**src/rtl/noc_pe_iface.sv**
```systemverilog
// Network interface between a PE/memory core and one mesh router pe_mem port.
// TX: packs core transfers into packets through a circular FIFO. RX: filters by destination into a one-entry holding register.
module noc_pe_iface #(
    parameter int unsigned WIDTH_PACKAGE = 33,
    parameter logic [4:0]  ROUTER_LOC    = 5'b000_00,
    parameter int unsigned FIFO_DEPTH    = 4
) (
    input  logic                     clk,
    input  logic                     rst_n,
    input  logic                     core_tx_valid,
    output logic                     core_tx_ready,
    input  logic [4:0]               core_tx_dest,
    input  logic [2:0]               core_tx_type,
    input  logic [19:0]              core_tx_data,
    output logic                     net_tx_valid,
    input  logic                     net_tx_ready,
    output logic [WIDTH_PACKAGE-1:0] net_tx_pkt,
    input  logic                     net_rx_valid,
    output logic                     net_rx_ready,
    input  logic [WIDTH_PACKAGE-1:0] net_rx_pkt,
    output logic                     core_rx_valid,
    input  logic                     core_rx_ready,
    output logic [4:0]               core_rx_src,
    output logic [2:0]               core_rx_type,
    output logic [19:0]              core_rx_data,
    output logic [7:0]               drop_count
);

    localparam int unsigned ADDR_W   = 5;
    localparam int unsigned TYPE_W   = 3;
    localparam int unsigned DATA_W   = 20;
    localparam int unsigned DROP_W   = 8;
    localparam int unsigned PTR_W    = (FIFO_DEPTH > 1) ? $clog2(FIFO_DEPTH) : 1;
    localparam int unsigned CNT_W    = $clog2(FIFO_DEPTH + 1);

    typedef struct packed {
        logic [ADDR_W-1:0] dest;
        logic [ADDR_W-1:0] src;
        logic [TYPE_W-1:0] ptype;
        logic [DATA_W-1:0] data;
    } pkt_t;

    localparam int unsigned PKT_W = $bits(pkt_t);

    // ---------------- TX path ----------------
    pkt_t             mem_q [FIFO_DEPTH];
    logic [PTR_W-1:0] wr_ptr_q, wr_ptr_d;
    logic [PTR_W-1:0] rd_ptr_q, rd_ptr_d;
    logic [CNT_W-1:0] count_q, count_d;
    logic             tx_ready_q, tx_ready_d;
    logic             tx_valid_q, tx_valid_d;
    logic             push;
    logic             pop;
    pkt_t             tx_pkt;

    assign push = core_tx_valid && tx_ready_q;
    assign pop  = tx_valid_q && net_tx_ready;

    always_comb begin
        tx_pkt       = '0;
        tx_pkt.dest  = core_tx_dest;
        tx_pkt.src   = ROUTER_LOC;
        tx_pkt.ptype = core_tx_type;
        tx_pkt.data  = core_tx_data;
    end

    // Ready/valid flags are registered from next-state count so full/empty never loop back combinationally.
    always_comb begin
        wr_ptr_d = wr_ptr_q;
        rd_ptr_d = rd_ptr_q;
        count_d  = count_q;
        if (push) begin
            wr_ptr_d = wr_ptr_q + PTR_W'(1);
        end
        if (pop) begin
            rd_ptr_d = rd_ptr_q + PTR_W'(1);
        end
        if (push && !pop) begin
            count_d = count_q + CNT_W'(1);
        end else if (pop && !push) begin
            count_d = count_q - CNT_W'(1);
        end
        tx_ready_d = (count_d != CNT_W'(FIFO_DEPTH));
        tx_valid_d = (count_d != CNT_W'(0));
    end

    always_ff @(posedge clk or negedge rst_n) begin
        if (!rst_n) begin
            wr_ptr_q   <= '0;
            rd_ptr_q   <= '0;
            count_q    <= '0;
            tx_ready_q <= 1'b1;
            tx_valid_q <= 1'b0;
        end else begin
            wr_ptr_q   <= wr_ptr_d;
            rd_ptr_q   <= rd_ptr_d;
            count_q    <= count_d;
            tx_ready_q <= tx_ready_d;
            tx_valid_q <= tx_valid_d;
        end
    end

    // Storage needs no reset: entries are only visible while count is non-zero.
    always_ff @(posedge clk) begin
        if (push) begin
            mem_q[wr_ptr_q] <= tx_pkt;
        end
    end

    assign core_tx_ready = tx_ready_q;
    assign net_tx_valid  = tx_valid_q;
    assign net_tx_pkt    = WIDTH_PACKAGE'(mem_q[rd_ptr_q]);

    // ---------------- RX path ----------------
    pkt_t              rx_pkt;
    logic              hv_q, hv_d;
    logic [ADDR_W-1:0] src_q, src_d;
    logic [TYPE_W-1:0] type_q, type_d;
    logic [DATA_W-1:0] data_q, data_d;
    logic [DROP_W-1:0] drop_q, drop_d;
    logic              rx_accept;
    logic              rx_match;
    logic              rx_take;

    assign rx_pkt       = pkt_t'(net_rx_pkt[PKT_W-1:0]);
    assign net_rx_ready = !hv_q || core_rx_ready;
    assign rx_accept    = net_rx_valid && net_rx_ready;
    assign rx_match     = (rx_pkt.dest == ROUTER_LOC);
    assign rx_take      = hv_q && core_rx_ready;

    // A matching load wins over a same-cycle take so drain+refill keeps the register full.
    always_comb begin
        hv_d   = hv_q;
        src_d  = src_q;
        type_d = type_q;
        data_d = data_q;
        drop_d = drop_q;
        if (rx_accept && rx_match) begin
            hv_d   = 1'b1;
            src_d  = rx_pkt.src;
            type_d = rx_pkt.ptype;
            data_d = rx_pkt.data;
        end else if (rx_take) begin
            hv_d = 1'b0;
        end
        if (rx_accept && !rx_match && (drop_q != {DROP_W{1'b1}})) begin
            drop_d = drop_q + DROP_W'(1);
        end
    end

    always_ff @(posedge clk or negedge rst_n) begin
        if (!rst_n) begin
            hv_q   <= 1'b0;
            src_q  <= '0;
            type_q <= '0;
            data_q <= '0;
            drop_q <= '0;
        end else begin
            hv_q   <= hv_d;
            src_q  <= src_d;
            type_q <= type_d;
            data_q <= data_d;
            drop_q <= drop_d;
        end
    end

    assign core_rx_valid = hv_q;
    assign core_rx_src   = src_q;
    assign core_rx_type  = type_q;
    assign core_rx_data  = data_q;
    assign drop_count    = drop_q;

endmodule

```
**config.mk**
```make
export PLATFORM = ihp-sg13g2
export DESIGN_NAME = noc_pe_iface
export DESIGN_NICKNAME = d
export VERILOG_FILES = /design/src/rtl/noc_pe_iface.sv
export SDC_FILE = /design/constraint.sdc
export NUM_CORES = 1
export LEC_CHECK = 0
export BUFFER_PORTS_ARGS = -buffer_cell sg13g2_buf_2
export CORE_MARGIN = 20
export CORE_UTILIZATION = 61
export CTS_BUF_LIST = sg13g2_buf_4
export CTS_CLUSTER_SIZE = 7
export DETAILED_ROUTE_END_ITERATION = 8
export PLACE_DENSITY_LB_ADDON = 0.15
export REMOVE_ABC_BUFFERS = 1
export SLEW_MARGIN = 20
export SYNTH_ARGS = -nofsm -noshare
export SYNTH_HDL_FRONTEND = slang
export SYNTH_SLANG_ARGS = --single-unit
```
**constraint.sdc**
```tcl
create_clock -name clk -period 1.93 [get_ports clk]
set_input_delay 0 -clock clk [delete_from_list [all_inputs] [get_ports clk]]
set_output_delay 0 -clock clk [all_outputs]
set_load 0.005 [all_outputs]
```
==> results.yml, run 1 <==
status:
  status: "finished, violations left"
  violations: "fanout limit"
grt:
  grt_usage_pct: 9.721
  grt-ovfl-total: 0
  grt_pass1_vias: 5102
  antenna_found_initial: 0
  grt_max_degree: 17
  grt_first_pass_wirelength_um: 36830
logic_synthesis:
  synth-seq-area-share_pct: 61.43
  synth_cell_types: 30
  syn-instance-count: 432
  synth_warnings: 1
  synth_xor_area_share_pct: 1.152
  yosys.area_share.simple_pct: 2.895
  netlist_area_um2: 12600
  yosysTopAreaCell: "dfrbpq_1"
  synth-compound-area-share_pct: 0.9352
  synthMuxAreaShare_pct: 29.21
  synth_area_per_cell_um2: 29.16
  netlist.area_leader.share_pct: 61.43
  synth_seq_cells: 158
  synth_area_leaders: "dfrbpq_1, mux2_1, mux4_1"
  synth_comb_area_leader: "multiplexers"
sta:
  hold_viol: 0
  fin_crit_ps: 1422
  finalSetupViolations: 0
  clock.fmax_mhz: 703.1
  worst_pin_slew_ps: 429.8
  setup_ws_ps: 507.7
  finClkSkew_ps: 8.379
  final_max_slew_viol_count: 0
  max-slew-margin-rel_pct: 82.86
  rsz0062_at_grt: "no"
  drv_fanout: 1
  finalCritPeriodShare_pct: 73.69
drt:
  first_pass_iters: 4
  dr_total_vias: 4489
  wirelength_um: 24210
  viasPerCell: 5.611
  metal4_length_um: 646
  antenna_left: 0
  wl_metal3_um: 10860
  post_drt_wl_per_cell_um: 30.27
  drc: 0
  wl_metal2_um: 12710
  drt_iter0_drc: 177
pwr:
  clockPowerShare_pct: 14.1
  power_density_nw_per_um2: 747.8
  vdd_drop_max_mv: 6.276
  intPower_mw: 9.535
  switching_share_pct: 21.22
  power.leakage_nw: 386.3
  power_switching_mw: 2.568
  pwr-share-seq_pct: 58.0
  p_comb_share_pct: 27.9
floorplan:
  core_um2: 20070
  tap_cells: 0
  pin_count: 140
  num_rows: 37
  die_x_um: 183.7
  die_y_um: 183.7
  initial_core_util_pct: 62.77
  die-area_um2: 33750
clocking:
  cts-resized-gates: 0
  clk_latency_ps: 380
  cts_buffers: 49
  cts_tree: "built"
  clkSlewWorstSetupHoldPaths_ps: 40
  clockBufferDepth: 3
  htree_levels: 5
  cts_sinks: 158
  cts-root-buf: "buf_4"
  postCtsSetupRepairBufs: 0
cells_and_area:
  mostFrequentLayoutCell: "dfrbpq_1"
  drive_above_1_share_pct: 24.25
  fin_nets: 867
  layout_common_cells: "dfrbpq_1, mux2_1, buf_2, tiehi, dlygate4sd3_1"
  final_core_util_pct: 80.63
  diodes: 0
  area_growth_syn_to_layout_pct: 28.46
place:
  hpwl_um: 16900
  routabilityCongestion: 0.6215
  dp_slack_ps: 532.3
  portBuffers: 134
critical_path:
  worstPathArrival_ps: 1680
  path_max_fanout: 8
  endpoint_kind: "register"
  critPathRequiredTime_ps: 2180
  start_kind: "register"
  crit_type: "reg2reg"
job:
  maxCapViolCount: 0
hold_path:
  hold_path_class: "in2reg"
[power by group through the flow]
stage / Clock (mW) / Sequential, mW / Combinational, mW
final: 1.71 / 7.02 / 3.37
after global placement: 0 / 7.00 / 3.23
after global routing: 1.88 / 7.13 / 3.65
after detailed placement: 0 / 7.06 / 3.33
after CTS: 1.73 / 7.01 / 3.42
after floorplan: 0 / 6.98 / 2.24
[per-stage QoR]
stage / power, mW / hold WS [ps] / std cells / area [µm²] / setup TNS, ps
floorplan: 9.217 / 68.59 / 515 / 12940 / -13610
global placement: 10.23 / 178.7 / 687 / 14450 / 0
detailed placement: 10.38 / 196.3 / 687 / 14450 / 0
CTS: 12.16 / 35.70 / 800 / 16180 / 0
global route: 12.65 / 70.76 / 800 / 16180 / 0
finish: 12.10 / 93.18 / 800 / 16180 / 0
[synthesized netlist by cell type]
master / n
nand4_1: 4
nor2_1: 5
nand3_1: 5
tiehi: 1
dfrbpq_1: 158
inv_1: 8
nor4_1: 1
buf_4: 4
nor2b_2: 1
buf_8: 9
tielo: 1
a22oi_1: 3
nand2_2: 2
buf_1: 12
xor2_1: 1
a21o_1: 2
and4_1: 1
xnor2_1: 9
and2_1: 5
nor4_2: 1
a221oi_1: 1
mux2_1: 144
buf_16: 2
buf_2: 5
nor3_1: 4
nand2b_1: 2
mux4_1: 28
nand2_1: 8
o21ai_1: 3
a21oi_1: 2
[registers in the layout (all words and copies together) (netlist names)]
register,cells
core_rx_data,20
core_rx_src,5
core_rx_type,3
core_rx_valid,1
core_tx_ready,1
count_q,3
drop_count,8
mem_q,112
net_tx_valid,1
rd_ptr_q,2
wr_ptr_q,2
[cell type report]
| type | count | area, µm² |
|---|---|---|
| tie cells | 117 | 849.1 |
| clock buffers | 49 | 711.2 |
| clock inverters | 2 | 10.89 |
| multi-input cells | 232 | 4307 |
| flip-flops and latches | 158 | 7740 |
| inverters | 8 | 43.55 |
| fillers | 646 | 3888 |
| repair buffers | 234 | 2522 |
[final timing paths]
path                                          from                            to  slack, ps  cells after the start
max in group asynchronous                    rst_n  core_rx_data[10]$_DFFE_PN0P_       1130                      4
setup reg to reg           core_tx_ready$_DFF_PN1_         mem_q[0][4]$_DFFE_PP_        510                      5
hold / removal                      net_rx_pkt[32]     drop_count[4]$_DFFE_PN0P_         90                      5
setup / recovery           core_tx_ready$_DFF_PN1_         mem_q[0][4]$_DFFE_PP_        510                      5
min in group asynchronous                    rst_n  core_rx_data[12]$_DFFE_PN0P_        240                      2
hold reg to reg             mem_q[2][17]$_DFFE_PP_        mem_q[2][17]$_DFFE_PP_        320                      1
[per-layer routing]
metal	up-vias	share of wire, %	GRT usage (%)
Metal1	2343	-	-
Metal5	-	0	0
Metal4	0	2.7	0.1344
Metal2	2059	52	24.50
Metal3	87	45	15.34
[repair_timing]
action / in CTS / in global routing
hold endpoints to repair: 154 / 0
hold buffers: 62 / 0
endpoints found under the setup margin: 0 / 0
[worst max-delay path, cell delays in order (launching register included)]
cell,delay (ps)
dfrbpq_1,200
nand2b_1,220
nor3_1,190
buf_2,210
buf_1,270
mux2_1,220
[cell families after synthesis]
group / count (synthesis)
compound gates: 11
xor+xnor: 10
buf+inv: 40
flops: 158
mux: 172
other cells: 2
simple gates: 39
(Power assumes the default switching activity.)
==> run 2: changes to the inputs <==
- CORE_UTILIZATION: 61 -> 56
- clock period: 1.93 -> 1.45 ns (I/O delays scaled with it)
==> run 2 against run 1 <==
- the run still ends with fanout limit unresolved
- clock-buffer cell count stayed put
- register-to-register slack worse by 240 ps
- worst setup slack worse by 360 ps
- die area is 7.0% higher
- sequential cell count stayed put
- sequential power is 33% higher
- sequential share of layout area is 0.26 points lower
- critical path type is now reg2out
- largest power group unchanged
==> results.yml, run 2 (synthesis gave the netlist of run 1 again) <==
drt:
  metal4_length_um: 198
  dr_total_vias: 4408
  antenna_left: 0
  wl_metal2_um: 12840
  top_layer: "Metal4"
  drc: 0
  wl_metal3_um: 10480
  post_drt_wl_per_cell_um: 29.33
  drt_iter0_drc: 191
  viasPerCell: 5.496
  wirelength_um: 23520
  first_pass_iters: 5
grt:
  grt_usage_pct: 8.903
  grt_max_degree: 17
  grt_first_pass_wirelength_um: 36710
  antenna_found_initial: 0
  grt_pass1_vias: 5160
  grt-ovfl-total: 0
cells_and_area:
  multi_input_area_um2: 4307
  ff_latch_area_um2: 7742
  final_core_util_pct: 75.67
  area_growth_syn_to_layout_pct: 29.19
  fillers: 819
  fin_nets: 869
  largest-register: "mem_q"
  mostFrequentLayoutCell: "dfrbpq_1"
  drive_above_1_share_pct: 26.81
  final_area_um2: 16280
  layout_common_cells: "dfrbpq_1, buf_2, mux2_1, tiehi, dlygate4sd3_1"
  largest_reg_flops: 112
  diodes: 0
hold_path:
  hold_path_class: "in2reg"
critical_path:
  path_max_fanout: 8
  crit_type: "reg2out"
  worstPathArrival_ps: 1300
  start_kind: "register"
  critPathRequiredTime_ps: 1450
  endpoint_kind: "primary output"
sta:
  hold_viol: 0
  rsz0062_at_grt: "no"
  finalSetupViolations: 0
  fin_crit_ps: 1303
  max-slew-margin-rel_pct: 84.67
  final_max_slew_viol_count: 0
  setup_ws_ps: 146.8
  finalCritPeriodShare_pct: 89.88
  finClkSkew_ps: 6.285
  worst_pin_slew_ps: 384.5
  setup_tns_ps: 0
  hold-worst-slack_ps: 55.44
  drv_fanout: 1
  clock.fmax_mhz: 767.3
floorplan:
  pin_count: 140
  tap_cells: 0
  core_um2: 21510
  num_rows: 38
  initial_core_util_pct: 58.57
  die-area_um2: 36100
  die_y_um: 190.0
  die_x_um: 190.0
clocking:
  htree_levels: 5
  cts_sinks: 158
  cts_buffers: 49
  clk_latency_ps: 380
  cts_tree: "built"
  postCtsSetupRepairBufs: 0
  clkSlewWorstSetupHoldPaths_ps: 40
  cts-root-buf: "buf_4"
  clockBufferDepth: 3
pwr:
  power_density_nw_per_um2: 990.8
  vdd_drop_max_mv: 18.99
  power.leakage_nw: 461.9
place:
  hpwl_um: 16960
  routabilityCongestion: 0.5986
  portBuffers: 134
  dpl_cell_area_um2: 14540
  dp_slack_ps: 257.9
job:
  maxCapViolCount: 0
status:
  violations: "fanout limit"
  status: "finished, violations left"
[run 2: cell types whose count changed in the layout (fill, tap and decap cells not counted), sizes merged]
cell and delta:
buf +2
[run 2: routing by layer]
layer,GRT usage (%),vias to the layer above
Metal4,0.08655,0
Metal2,22.18,2015
Metal1,-,2347
Metal3,14.25,46
Metal5,0,-
[run 2: final cells by class]
class | count | share of cell area, %
sequential | 158 | 47.56
multi-input combinational | 232 | 26.46
timing repair buffer | 236 | 16.05
tie | 117 | 5.217
clock buffer | 49 | 4.370
inverter | 8 | 0.2675
clock inverter | 2 | 0.06688
[run 2: repair_timing]
action                                  4_1_cts  5_1_grt
endpoints found under the setup margin        8       23
hold endpoints to repair                    153        0
hold buffers                                 62        0
gates resized for setup                       2        2
[run 2: stage by stage]
| step | power, mW | std cells |
|---|---|---|
| after floorplan | 12.27 | 515 |
| after global placement | 13.73 | 689 |
| after detailed placement | 13.88 | 689 |
| after CTS | 16.24 | 802 |
| after global routing | 16.89 | 802 |
| final | 16.13 | 802 |
[run 2: final timing paths]
check	startpoint	to	slack, ps	depth (start not counted)
hold / removal	net_rx_pkt[32]	drop_count[1]$_DFFE_PN0P_	60	5
setup / recovery	rd_ptr_q[1]$_DFFE_PN0P_	net_tx_pkt[17]	150	4
max in group asynchronous	rst_n	core_rx_data[10]$_DFFE_PN0P_	740	4
min in group asynchronous	rst_n	count_q[1]$_DFF_PN0_	230	2
hold reg to reg	wr_ptr_q[1]$_DFFE_PN0P_	wr_ptr_q[1]$_DFFE_PN0P_	310	1
setup reg to reg	core_tx_ready$_DFF_PN1_	mem_q[1][17]$_DFFE_PP_	270	5
[run 2: report_power, final]
| part | switching [mW] | internal [mW] |
|---|---|---|
| Sequential | 0.806 | 8.55 |
| Combinational | 1.55 | 2.98 |
| Clock | 1.01 | 1.24 |
| Total | 3.37 | 12.8 |
[run 2: worst max-delay path: stages (launching register included)]
cell	delay (ps)
dfrbpq_1	350
buf_8	170
buf_2	150
mux4_1	170
buf_2	90
